$ cat config.mk
export PLATFORM = asap7
export DESIGN_NAME = bullet_hit_detect
export DESIGN_NICKNAME = d
export VERILOG_FILES = /design/src/rtl/bullet_hit_detect.sv
export SDC_FILE = /design/constraint.sdc
export NUM_CORES = 1
export LEC_CHECK = 0
export ABC_AREA = 1
export BUFFER_PORTS_ARGS = -buffer_cell BUFx2_ASAP7_75t_R
export CORE_AREA = 0.5 0.5 11.9 13.2
export CORNER = BC
export DETAILED_ROUTE_END_ITERATION = 8
export DIE_AREA = 0 0 12.4 13.7
export PLACE_DENSITY = 0.85
export SYNTH_ARGS = -nofsm -noshare
export SYNTH_HDL_FRONTEND = slang
export SYNTH_SLANG_ARGS = --single-unit
$ cat constraint.sdc
# times in ps, capacitances in fF
create_clock -name clk25 -period 318 [get_ports clk25]
set_input_delay 15.9 -clock clk25 [delete_from_list [all_inputs] [get_ports clk25]]
set_output_delay 15.9 -clock clk25 [all_outputs]
set_load 5 [all_outputs]
$ cat src/rtl/bullet_hit_detect.sv
// Bullet hit detector: checks each sampled bullet position against screen bounds, enemy box and wall map.
// Latency: 3 cycles from sample (IDLE) to registered des_bullet/hit_tank; explosion_flag held EXPL_CYCLES.
// Backpressure: none; the bullet mover must drop bullet_act after des_bullet before a new pass starts.
module bullet_hit_detect #(
  parameter int H_MAX       = 640,
  parameter int V_MAX       = 480,
  parameter int TANK_SIZE   = 32,
  parameter int EXPL_CYCLES = 2500000
) (
  input  logic       clk25,
  input  logic       reset,
  input  logic       bullet_act,
  input  logic [9:0] bullet_x,
  input  logic [8:0] bullet_y,
  input  logic [9:0] enemy_x,
  input  logic [8:0] enemy_y,
  output logic [8:0] map_addr,
  input  logic       map_data,
  output logic       des_bullet,
  output logic       explosion_flag,
  output logic [9:0] expl_x,
  output logic [8:0] expl_y,
  output logic       hit_tank
);

  localparam int CNT_W = (EXPL_CYCLES > 1) ? $clog2(EXPL_CYCLES) : 1;
  localparam logic [CNT_W-1:0] CNT_LAST = CNT_W'(EXPL_CYCLES - 1);

  typedef enum logic [2:0] {
    IDLE  = 3'd0,
    FETCH = 3'd1,
    EVAL  = 3'd2,
    EXPL  = 3'd3,
    CLEAR = 3'd4
  } state_t;

  state_t           state_q, state_d;
  logic [9:0]       bx_q, bx_d;
  logic [8:0]       by_q, by_d;
  logic [8:0]       map_addr_q, map_addr_d;
  logic             des_bullet_q, des_bullet_d;
  logic             hit_tank_q, hit_tank_d;
  logic             explosion_flag_q, explosion_flag_d;
  logic [9:0]       expl_x_q, expl_x_d;
  logic [8:0]       expl_y_q, expl_y_d;
  logic [CNT_W-1:0] cnt_q, cnt_d;

  // Hit tests on the latched position; widened by one bit so the tank box end never wraps.
  logic [10:0] bx_w, ex_lo, ex_hi;
  logic [9:0]  by_w, ey_lo, ey_hi;
  logic        oob, in_tank;

  assign bx_w    = {1'b0, bx_q};
  assign by_w    = {1'b0, by_q};
  assign ex_lo   = {1'b0, enemy_x};
  assign ey_lo   = {1'b0, enemy_y};
  assign ex_hi   = ex_lo + 11'(TANK_SIZE - 1);
  assign ey_hi   = ey_lo + 10'(TANK_SIZE - 1);
  assign oob     = (bx_w >= 11'(H_MAX)) || (by_w >= 10'(V_MAX));
  assign in_tank = (bx_w >= ex_lo) && (bx_w <= ex_hi) && (by_w >= ey_lo) && (by_w <= ey_hi);

  // Next-state and next-output logic; pulses default low so they last exactly one cycle.
  always_comb begin
    state_d          = state_q;
    bx_d             = bx_q;
    by_d             = by_q;
    map_addr_d       = map_addr_q;
    des_bullet_d     = 1'b0;
    hit_tank_d       = 1'b0;
    explosion_flag_d = explosion_flag_q;
    expl_x_d         = expl_x_q;
    expl_y_d         = expl_y_q;
    cnt_d            = cnt_q;
    case (state_q)
      IDLE: begin
        if (bullet_act) begin
          bx_d       = bullet_x;
          by_d       = bullet_y;
          map_addr_d = {bullet_y[8:5], bullet_x[9:5]};
          state_d    = FETCH;
        end
      end
      FETCH: begin
        // Sync ROM needs this cycle to return the wall bit.
        state_d = bullet_act ? EVAL : IDLE;
      end
      EVAL: begin
        if (!bullet_act) begin
          state_d = IDLE;
        end else if (oob) begin
          des_bullet_d = 1'b1;
          state_d      = CLEAR;
        end else if (in_tank) begin
          des_bullet_d     = 1'b1;
          hit_tank_d       = 1'b1;
          expl_x_d         = bx_q;
          expl_y_d         = by_q;
          explosion_flag_d = 1'b1;
          cnt_d            = '0;
          state_d          = EXPL;
        end else if (map_data) begin
          des_bullet_d     = 1'b1;
          expl_x_d         = bx_q;
          expl_y_d         = by_q;
          explosion_flag_d = 1'b1;
          cnt_d            = '0;
          state_d          = EXPL;
        end else begin
          state_d = IDLE;
        end
      end
      EXPL: begin
        // Flag was raised on entry, so it stays high for exactly EXPL_CYCLES cycles.
        if (cnt_q == CNT_LAST) begin
          explosion_flag_d = 1'b0;
          cnt_d            = '0;
          state_d          = CLEAR;
        end else begin
          cnt_d = cnt_q + 1'b1;
        end
      end
      CLEAR: begin
        // Hold off new passes until the mover retires the killed bullet.
        if (!bullet_act) state_d = IDLE;
      end
      default: begin
        state_d = IDLE;
      end
    endcase
  end

  // State and registered outputs, cleared asynchronously.
  always_ff @(posedge clk25 or posedge reset) begin
    if (reset) begin
      state_q          <= IDLE;
      bx_q             <= '0;
      by_q             <= '0;
      map_addr_q       <= '0;
      des_bullet_q     <= 1'b0;
      hit_tank_q       <= 1'b0;
      explosion_flag_q <= 1'b0;
      expl_x_q         <= '0;
      expl_y_q         <= '0;
      cnt_q            <= '0;
    end else begin
      state_q          <= state_d;
      bx_q             <= bx_d;
      by_q             <= by_d;
      map_addr_q       <= map_addr_d;
      des_bullet_q     <= des_bullet_d;
      hit_tank_q       <= hit_tank_d;
      explosion_flag_q <= explosion_flag_d;
      expl_x_q         <= expl_x_d;
      expl_y_q         <= expl_y_d;
      cnt_q            <= cnt_d;
    end
  end

  assign map_addr       = map_addr_q;
  assign des_bullet     = des_bullet_q;
  assign hit_tank       = hit_tank_q;
  assign explosion_flag = explosion_flag_q;
  assign expl_x         = expl_x_q;
  assign expl_y         = expl_y_q;

endmodule

==> flow_summary_export.csv, run 1 <==
group,metric,value,unit
power_and_ir_drop,switching_share,0.469,
power_and_ir_drop,ir_drop,4.37,mV
synth,ys_top_cells_by_area,"DFFASRHQNx1 (33%), OAI21x1 (15%), NOR2x1 (6.9%)",
place,dp_slack,18.8,ps
global_route,grt_pass1_vias,5394,
finish,ff_latch_area,25.0,µm²
critical_path,end_kind,"register",
synth,yosysUniqueCellTypes,39,
critical_path,cp-start-kind,"register",
die,die_w,12.4,µm
flow_run,maxCapViolations,0,
sta,fmaxAchievable,3.29,GHz
power_and_ir_drop,leakage,43.7,nW
detailed_routing,drt-total-wl,1400,µm
finish,nets,794,
place,port_buffers,72,
min_path,min_to,"des_bullet",
critical_path,timing.rr.start,"cnt_q[1]",
die,pin_count,73,
clock_network,ctsResizeCount,0,
critical_path,crit_fanout,8,
finish,drive_gt1_frac,0.266,
global_route,gr-total-overflow,0,
clock_network,cts_buffers,9,
clock_network,path_clk_slew,15,ps
clock_network,tritoncts,"built",
die,die_h,13.7,µm
detailed_routing,viasPerCell,6.63,
sta,finalWorstSetupSlack,14.0,ps
sta,hold_viol,0,
sta,final_max_slew_viol_count,0,
min_path,min_path_type,"in -> reg",
power_and_ir_drop,power,0.00205,W
die,core,141,µm²
clock_network,h-tree-depth,3,
place,hpwl,1070,µm
synth,synth_area_per_cell,0.127,µm²
synth,synth_top_cell_area_share,0.328,
min_path,hold_depth,4,
sta,whs,2.36,ps
power_and_ir_drop,p_comb_frac,0.535,
die,start_util,0.542,
detailed_routing,wl_per_cell,1.65,µm
critical_path,worstReg2RegEnd,"cnt_q[19]",
synth,yosys.area_share.simple,0.256,
synth,synth_cells,600,
finish,fin_util,0.630,
sta,relSlewSlack,0.283,
power_and_ir_drop,power.density,23100,nW/µm²
detailed_routing,m4RoutedLength,113,µm
detailed_routing,dr_wl_m3,764,µm
synth,ys_seq_area_frac,0.328,
sta,setup_viol,0,
power_and_ir_drop,p_int,0.00109,W
detailed_routing,ant_nets,0,
power_and_ir_drop,pwr-share-seq,0.332,
synth,synth_comb_area_leader,"compound AO/OA/AOI/OAI gates",
min_path,min_from,"map_data",
detailed_routing,vias,5621,
finish,multi_input_area,43.0,µm²
synth,ys_warn_count,1,
die,rows,46,
global_route,grt_max_degree,67,
synth,synthXorXnorAreaFrac,0.0386,
clock_network,clock_latency,47,ps
global_route,grt_usage,0.104,
clock_network,clockRootBuffer,"BUFx4",
sta,worst_pin_slew,230,ps
critical_path,worstSetupPathType,"reg -> reg",
synth,ys_ff_latch,66,
place,gp_congestion,0.549,
sta,fin_crit_sh,0.956,
synth,synth_compound_area_frac,0.260,
finish,synthToLayoutAreaGrowth,16.2,%
detailed_routing,drc,0,
clock_network,cts_buffer_depth,2,
critical_path,reg2reg_setup_slack,14,ps
finish,fillers,698,
synth,synth_top_cell_by_area,"DFFASRHQNx1",
status,status,"finished clean",
sta,finalSetupTns,0,ps
die,die-area,170,µm²
synth,mappedNetlistArea,76.3,µm²
critical_path,arrival,335,ps
sta,rsz0062_at_grt,"no",
sta,fin_skew,3.80,ps
critical_path,r2r_cells,15,
power_and_ir_drop,power.switching,0.000961,W
detailed_routing,dr.pass1.iters,3,
power_and_ir_drop,pwr-share-clk,0.133,
detailed_routing,drtIter0Drc,120,
critical_path,crit_required,349,ps
global_route,grt_pass1_wl,2330,µm
synth,synth_fa_ha_area_frac,0.00860,
finish,antennaDiodeCount,0,
detailed_routing,wl_m2,474,µm
sta,fin_crit,304,ps
clock_network,numClockSinks,66,
cells in the final DEF (no fill, tap or decap), drive strengths merged, types with 5 or more instances in the layout:
| cell | Yosys | routed |
|---|---|---|
| AND2 | 15 | 15 |
| AND3 | 9 | 9 |
| AO21 | 33 | 33 |
| AOI21 | 26 | 26 |
| BUF | 42 | 133 |
| DFFASRHQN | 66 | 66 |
| INV | 99 | 99 |
| MAJ | 5 | 5 |
| NAND2 | 62 | 62 |
| NAND3 | 15 | 15 |
| NOR2 | 68 | 68 |
| NOR3 | 6 | 6 |
| OA21 | 9 | 9 |
| OAI21 | 97 | 97 |
| OR2 | 5 | 5 |
| OR4 | 6 | 6 |
| OR5 | 5 | 5 |
| TIEHI | 1 | 66 |
| XNOR2 | 6 | 6 |
| XOR2 | 12 | 12 |
worst max path at each step:
stage | from | end | slack (ps) | depth (start not counted)
5_1_grt | cnt_q[1] | cnt_q[19] | 4 | 15
3_3_place_gp | cnt_q[1] | cnt_q[19] | 27 | 15
4_1_cts | cnt_q[1] | cnt_q[19] | 15 | 15
3_5_place_dp | cnt_q[1] | cnt_q[19] | 19 | 15
6_report | cnt_q[1] | cnt_q[19] | 14 | 15
2_1_floorplan | cnt_q[0] | cnt_q[19] | 28 | 15
cell type report:
type                    instances  share of cell area
multi-input cells             392               0.485
tie cells                      66              0.0326
repair buffers                118              0.0982
flip-flops and latches         66               0.282
well taps                      92              0.0303
inverters                      99              0.0492
clock buffers                  15              0.0230
power by group through the flow:
stage	Combinational [W]	Clock [W]	Sequential, W
after floorplan	0.00106	0	0.000599
after global placement	0.00106	0	0.000683
after detailed placement	0.00108	0	0.000687
after CTS	0.00110	0.000273	0.000680
after global routing	0.00114	0.000284	0.000691
final	0.00110	0.000272	0.000680
sequential cells by signal, summed over array words and instances, names as in the netlist:
| signal | cells |
|---|---|
| explosion_flag | 1 |
| hit_tank | 1 |
| expl_y | 9 |
| map_addr | 1 |
| state_q | 3 |
| bx_q | 9 |
| des_bullet | 1 |
| expl_x | 10 |
| by_q | 9 |
| cnt_q | 22 |
through the flow:
step | cells | area (µm²)
detailed placement | 794 | 83.8
global route | 848 | 88.7
global placement | 794 | 83.8
floorplan | 665 | 79.2
CTS | 848 | 88.7
finish | 848 | 88.7
logic make-up (layout without fill, tap and decap cells):
kind of cell    Yosys count  count (layout)
buf+inv                 141             232
simple gates            192             192
flops                    66              66
compound gates          177             177
fa+ha+maj                 5               5
other cells               1              66
xor+xnor                 18              18
routing by layer:
layer  GRT usage  part of all wire  vias up
M7             0                 0        -
M5        0.0323             0.033        0
M6             0                 0        0
M1             -                 -     2146
M2         0.224              0.34     3105
M4        0.0193             0.081       66
M3         0.229              0.55      304
critical path, stage by stage (launching register included):
cell         delay [ps]
DFFASRHQNx1          54
NOR2x2               16
AND2x4               19
NAND2x2              12
NOR2x2               13
AND3x2               18
NAND2x1              14
NOR2x1               19
AND2x2               25
NAND2x2              12
NOR2x2               21
NAND2x2              18
NOR2x1               15
AOI21x1              11
NAND2x1              10
OAI21x1               6
cell usage after synthesis:
cell / instances
AND2x4: 1
XNOR2x2: 6
AND3x2: 1
AOI211x1: 1
TIEHIx1: 1
OR2x2: 5
OAI22x1: 2
MAJx2: 5
BUFx12f: 1
BUFx6f: 8
BUFx4f: 1
OA22x2: 1
NAND2x2: 7
AOI22x1: 2
AND3x1: 8
NAND2x1: 55
NAND3x1: 15
NOR2x1: 60
INVx2: 1
NOR2x2: 8
AND2x2: 14
BUFx2: 30
OR4x1: 6
OA21x2: 9
OR5x1: 5
OAI21x1: 97
AO22x1: 4
XOR2x1: 4
BUFx5: 1
DFFASRHQNx1: 66
OA211x2: 1
AO21x1: 33
NOR3x1: 6
AOI21x1: 26
XOR2x2: 8
INVx1: 98
AND4x1: 1
AO221x1: 1
BUFx3: 1
repair_timing:
item | 4_1_cts | 5_1_grt
hold buffers | 39 | 0
hold endpoints to repair | 20 | 0
setup buffers | 0 | 0
(Power assumes the default switching activity.)
==> run 2, diff against run 1 <==
==> constraint.sdc (replaced) <==
# times in ps, capacitances in fF
create_clock -name clk25 -period 390 [get_ports clk25]
set_input_delay 19.5 -clock clk25 [delete_from_list [all_inputs] [get_ports clk25]]
set_output_delay 19.5 -clock clk25 [all_outputs]
set_load 5 [all_outputs]
==> flow_summary_export.csv, run 2 (synthesis gave the netlist of run 1 again) <==
group,metric,value,unit
finish,largest_reg_flops,22,
place,hpwl,1050,µm
detailed_routing,viasPerCell,6.56,
detailed_routing,m4RoutedLength,122,µm
die,die_w,12.4,µm
clock_network,tritoncts,"built",
finish,final_cell_mix,"BUFx2 (111), INVx1 (97), OAI21x1 (97)",
detailed_routing,drc,0,
detailed_routing,drt-total-wl,1390,µm
clock_network,numClockSinks,66,
critical_path,cp-start-kind,"register",
sta,fmaxAchievable,3.14,GHz
detailed_routing,wl_m2,461,µm
clock_network,h-tree-depth,3,
clock_network,cts_buffers,9,
critical_path,end_kind,"register",
critical_path,crit_required,421,ps
sta,finalSetupTns,0,ps
finish,drive_gt1_frac,0.263,
die,die_h,13.7,µm
finish,fin_util,0.626,
critical_path,worstSetupPathType,"reg -> reg",
power_and_ir_drop,leakage,43.2,nW
detailed_routing,ant_nets,0,
detailed_routing,vias,5542,
critical_path,crit_fanout,8,
die,start_util,0.542,
detailed_routing,dr_wl_m3,763,µm
place,placed_cells,790,
min_path,min_path_type,"in -> reg",
die,pin_count,73,
sta,fin_crit_sh,0.816,
clock_network,path_clk_slew,17,ps
die,rows,46,
finish,antennaDiodeCount,0,
finish,mostFrequentLayoutCell,"BUFx2",
clock_network,cts_buffer_depth,2,
sta,fin_crit,318,ps
global_route,grt_pass1_vias,5314,
sta,hold_viol,0,
detailed_routing,drtIter0Drc,78,
global_route,gr-total-overflow,0,
clock_network,clockRootBuffer,"BUFx4",
finish,synthToLayoutAreaGrowth,15.6,%
sta,worst_pin_slew,227,ps
finish,nets,790,
detailed_routing,wl_per_cell,1.64,µm
global_route,grt_usage,0.104,
clock_network,clock_latency,47,ps
critical_path,arrival,350,ps
status,status,"finished clean",
finish,design_area,88.2,µm²
die,core,141,µm²
global_route,grt_pass1_wl,2330,µm
sta,final_max_slew_viol_count,0,
finish,regMostFlops,"cnt_q",
finish,layoutNonFillerInstCount,845,
clock_network,cts_setup_buffers,0,
detailed_routing,dr.pass1.iters,4,
sta,setup_viol,0,
place,dpl_cell_area,83.4,µm²
power_and_ir_drop,power.density,18700,nW/µm²
place,port_buffers,72,
critical_path,r2r_cells,15,
flow_run,maxCapViolations,0,
place,gp_congestion,0.543,
min_path,hold_depth,4,
die,die-area,170,µm²
sta,relSlewSlack,0.292,
sta,fin_skew,3.64,ps
sta,rsz0062_at_grt,"no",
power_and_ir_drop,ir_drop,4.14,mV
global_route,grt_max_degree,67,
## run 2: cell count changes in the layout (fill, tap and decap cells not counted)
cell	before	now
BUFx3	7	3
BUFx12	3	1
INVx3	0	2
BUFx2	112	111
BUFx8	2	3
INVx4	0	1
## run 2: cell type report
type,count,area [µm²]
fillers,703,52.7
multi-input cells,392,43.0
flip-flops and latches,66,25.0
repair buffers,114,8.35
inverters,99,4.36
tie cells,66,2.89
well taps,92,2.68
clock buffers,13,1.68
clock inverters,3,0.233
## run 2: path summary, 6_finish.rpt
| kind | start | endpoint | slack, ps |
|---|---|---|---|
| setup / recovery | cnt_q[0] | cnt_q[19] | 72 |
| min in group asynchronous | reset | bx_q[6] | 15 |
| setup reg to reg | cnt_q[0] | cnt_q[19] | 72 |
| hold / removal | map_data | des_bullet | 6 |
| max in group asynchronous | reset | expl_y[5] | 326 |
| hold reg to reg | cnt_q[6] | cnt_q[6] | 38 |
## run 2: routing by layer
layer / global-route usage / share of wire
M3: 0.229 / 0.55
M2: 0.220 / 0.33
M4: 0.0244 / 0.088
M5: 0.0292 / 0.030
M7: 0 / 0
M6: 0 / 0
## run 2: power by group
part           total (W)  internal (W)  leakage [nW]  switching (W)
Clock           0.000207      0.000111          1.53      0.0000966
Combinational   0.000876      0.000352          34.4       0.000524
Sequential      0.000563      0.000397          7.29       0.000167
## run 2: timing repair
| action | in CTS | in global routing |
|---|---|---|
| endpoints found under the setup margin | 0 | 0 |
| hold buffers | 38 | 1 |
| hold endpoints to repair | 19 | 1 |
| resized for setup | 0 | 0 |
## run 2: critical path, cell delays in order (launching register included)
cell and delay [ps]:
DFFASRHQNx1 58, NOR2x2 20, AND2x4 20, NAND2x2 12, NOR2x2 13, AND3x2 18, NAND2x1 15, NOR2x1 20
AND2x2 25, NAND2x2 13, NOR2x2 21, NAND2x2 18, NOR2x1 15, AOI21x1 12, NAND2x1 10, OAI21x1 6
## run 2: metrics by stage
step / power, W / hold slack, ps / setup WS [ps]
6_report: 0.00165 / 5.60 / 71.6
5_1_grt: 0.00170 / 4.61 / 63.0
4_1_cts: 0.00165 / 0.512 / 75.5
3_5_place_dp: 0.00143 / 34.4 / 77.4
3_3_place_gp: 0.00142 / 34.2 / 81.7
2_1_floorplan: 0.00135 / 22.4 / 100
==> run 3, diff against run 2 <==
--- a/config.mk
+++ b/config.mk
@@ -7,11 +7,11 @@
 export LEC_CHECK = 0
 export ABC_AREA = 1
 export BUFFER_PORTS_ARGS = -buffer_cell BUFx2_ASAP7_75t_R
-export CORE_AREA = 0.5 0.5 11.9 13.2
+export CORE_AREA = 0.5 0.5 12 13.3
 export CORNER = BC
 export DETAILED_ROUTE_END_ITERATION = 8
-export DIE_AREA = 0 0 12.4 13.7
-export PLACE_DENSITY = 0.85
+export DIE_AREA = 0 0 12.5 13.8
+export PLACE_DENSITY = 0.87
 export SYNTH_ARGS = -nofsm -noshare
 export SYNTH_HDL_FRONTEND = slang
 export SYNTH_SLANG_ARGS = --single-unit
==> constraint.sdc (replaced) <==
# times in ps, capacitances in fF
create_clock -name clk25 -period 270 [get_ports clk25]
set_input_delay 13.5 -clock clk25 [delete_from_list [all_inputs] [get_ports clk25]]
set_output_delay 13.5 -clock clk25 [all_outputs]
set_load 5 [all_outputs]
==> flow_summary_export.csv, run 3 (synthesis gave the netlist of run 1 again) <==
group,metric,value,unit
finish,antennaDiodeCount,0,
die,rows,47,
critical_path,end_kind,"register",
status,violations,"hold timing, setup timing",
sta,fmaxAchievable,3.70,GHz
sta,final_max_slew_viol_count,0,
finish,fin_util,0.638,
critical_path,crit_path_top_delay_cell,"DFFASRHQNx1",
die,die-area,173,µm²
critical_path,arrival,303,ps
critical_path,cp_cell_sequence,"NOR2x2 -> AND2x4 -> NAND2x2 -> NOR2x2 -> AND3x2 -> NAND2x2 -> NOR2x2 -> AND2x4 -> NAND2x2 -> NOR2x2 -> NAND2x2 -> BUFx3 -> NAND2x1 -> AO21x1 -> OAI21x1",
global_route,grt_max_degree,67,
critical_path,worstSetupPathType,"reg -> reg",
clock_network,cts_buffer_depth,2,
detailed_routing,drc,0,
detailed_routing,drtIter0Drc,82,
finish,regMostFlops,"cnt_q",
critical_path,crit_required,303,ps
critical_path,cp-start-kind,"register",
detailed_routing,wl_per_cell,1.64,µm
power_and_ir_drop,pwr-share-clk,0.130,
global_route,grt_pass1_vias,5513,
flow_run,maxCapViolations,0,
clock_network,numClockSinks,66,
finish,largest_reg_flops,22,
detailed_routing,viasPerCell,6.50,
detailed_routing,drt-total-wl,1460,µm
finish,mostFrequentLayoutCell,"BUFx2",
status,status,"finished, violations left",
clock_network,h-tree-depth,3,
sta,worst_pin_slew,196,ps
sta,rsz0062_at_grt,"yes",
clock_network,clockRootBuffer,"BUFx4",
clock_network,tritoncts,"built",
finish,layoutNonFillerInstCount,890,
finish,synthToLayoutAreaGrowth,21.5,%
die,pin_count,73,
min_path,min_path_type,"in -> async",
sta,relSlewSlack,0.388,
finish,final_cell_mix,"BUFx2 (117), INVx1 (97), OAI21x1 (97)",
clock_network,clock_latency,47,ps
power_and_ir_drop,p_comb_frac,0.559,
detailed_routing,ant_nets,0,
die,core,145,µm²
power_and_ir_drop,pwr-share-seq,0.310,
sta,fin_skew,3.06,ps
clock_network,path_clk_slew,16,ps
global_route,grt_pass1_wl,2440,µm
place,placed_cells,821,
critical_path,crit_buf_inv,1,
die,die_w,12.5,µm
global_route,gr-total-overflow,0,
detailed_routing,dr.pass1.iters,3,
die,start_util,0.525,
global_route,grt_usage,0.109,
power_and_ir_drop,power.switching,0.00116,W
power_and_ir_drop,leakage,48.2,nW
place,hpwl,1110,µm
finish,nets,833,
critical_path,cp_top_family,"simple AND/OR/NAND/NOR gates",
power_and_ir_drop,power.density,26900,nW/µm²
sta,setup_viol,1,
place,port_buffers,72,
power_and_ir_drop,p_int,0.00133,W
finish,drive_gt1_frac,0.307,
critical_path,crit_fanout,5,
clock_network,cts_buffers,9,
sta,fin_crit,271,ps
sta,hold_viol,7,
detailed_routing,vias,5783,
critical_path,critPathMaxStageDelay,49,ps
power_and_ir_drop,ir_drop,5.66,mV
power_and_ir_drop,switching_share,0.466,
die,die_h,13.8,µm
place,dp_slack,-5.60,ps
sta,finalWorstSetupSlack,-0.568,ps
place,gp_congestion,0.557,
sta,whs,-4.57,ps
sta,fin_crit_sh,1.00,
## run 3: cell types whose count changed in the layout (fill, tap and decap cells not counted)
cell and delta:
NAND2x2 +1, AND2x2 -1, BUFx2 +6, NAND2x1 -1, NOR2x1 -2, BUFx6f +6
BUFx8 -3, INVx3 -1, AND2x4 +1, BUFx4f +1, BUFx12 +3, NOR2x2 +2
BUFx3 +31
## run 3: final timing paths
check                       startpoint         to  slack (ps)  cells after the start
max                           cnt_q[1]  cnt_q[14]        -0.6                     15
min                              reset    bx_q[7]          -5                      3
max reg2reg                   cnt_q[1]  cnt_q[14]        -0.6                     15
min reg2reg                   cnt_q[5]   cnt_q[5]          38                      1
max in group asynchronous        reset  expl_x[9]         218                      3
min in group clk25         bullet_x[1]    bx_q[1]           2                      4
## run 3: final cells by class
| cell class | instances | area (µm²) |
|---|---|---|
| Multi-Input combinational cell | 392 | 43.2 |
| Inverter | 99 | 4.36 |
| Fill cell | 709 | 52.6 |
| Clock buffer | 14 | 1.92 |
| Tie cell | 66 | 2.89 |
| Sequential cell | 66 | 25.0 |
| Timing Repair Buffer | 157 | 12.4 |
| Tap cell | 94 | 2.74 |
| Clock inverter | 2 | 0.160 |
## run 3: power groups by stage
stage               Combinational [W]  Clock, W  Sequential, W
detailed placement            0.00136         0       0.000783
CTS                           0.00137  0.000327       0.000775
finish                        0.00139  0.000324       0.000773
floorplan                     0.00125         0       0.000706
global route                  0.00145  0.000338       0.000786
global placement              0.00133         0       0.000778
## run 3: timing repair
| action | CTS | global route |
|---|---|---|
| hold buffers | 40 | 4 |
| gates resized for setup | 0 | 2 |
| cloned | 0 | 0 |
| endpoints found under the setup margin | 2 | 38 |
| endpoints found under the hold margin | 22 | 4 |
| pin swaps | 1 | 3 |
| setup buffers | 3 | 6 |
## run 3: stage by stage
step           cell area [µm²]  setup TNS, ps  power [W]  hold WS (ps)
2_1_floorplan             79.3          -24.8    0.00196          16.4
4_1_cts                   91.8              0    0.00247         0.844
6_report                  92.7         -0.568    0.00249         -4.57
3_5_place_dp              86.4          -97.1    0.00214          28.4
5_1_grt                   92.7          -22.3    0.00258        0.0519
3_3_place_gp              86.4              0    0.00211          28.3
## run 3: worst register-to-register path, stage delays in order (launching register included)
cell and delay [ps]:
DFFASRHQNx1 49, NOR2x2 16, AND2x4 19, NAND2x2 9, NOR2x2 9, AND3x2 18
NAND2x2 13, NOR2x2 10, AND2x4 18, NAND2x2 12, NOR2x2 18, NAND2x2 20
BUFx3 17, NAND2x1 5, AO21x1 18, OAI21x1 6
## run 3: layer usage
metal / vias to the layer above / wire (µm) / global-route usage
M7: - / 0 / 0
M6: 0 / 0 / 0
M5: 0 / 49 / 0.0305
M4: 68 / 138 / 0.0211
M3: 368 / 797 / 0.238
M2: 3122 / 472 / 0.237
M1: 2225 / - / -
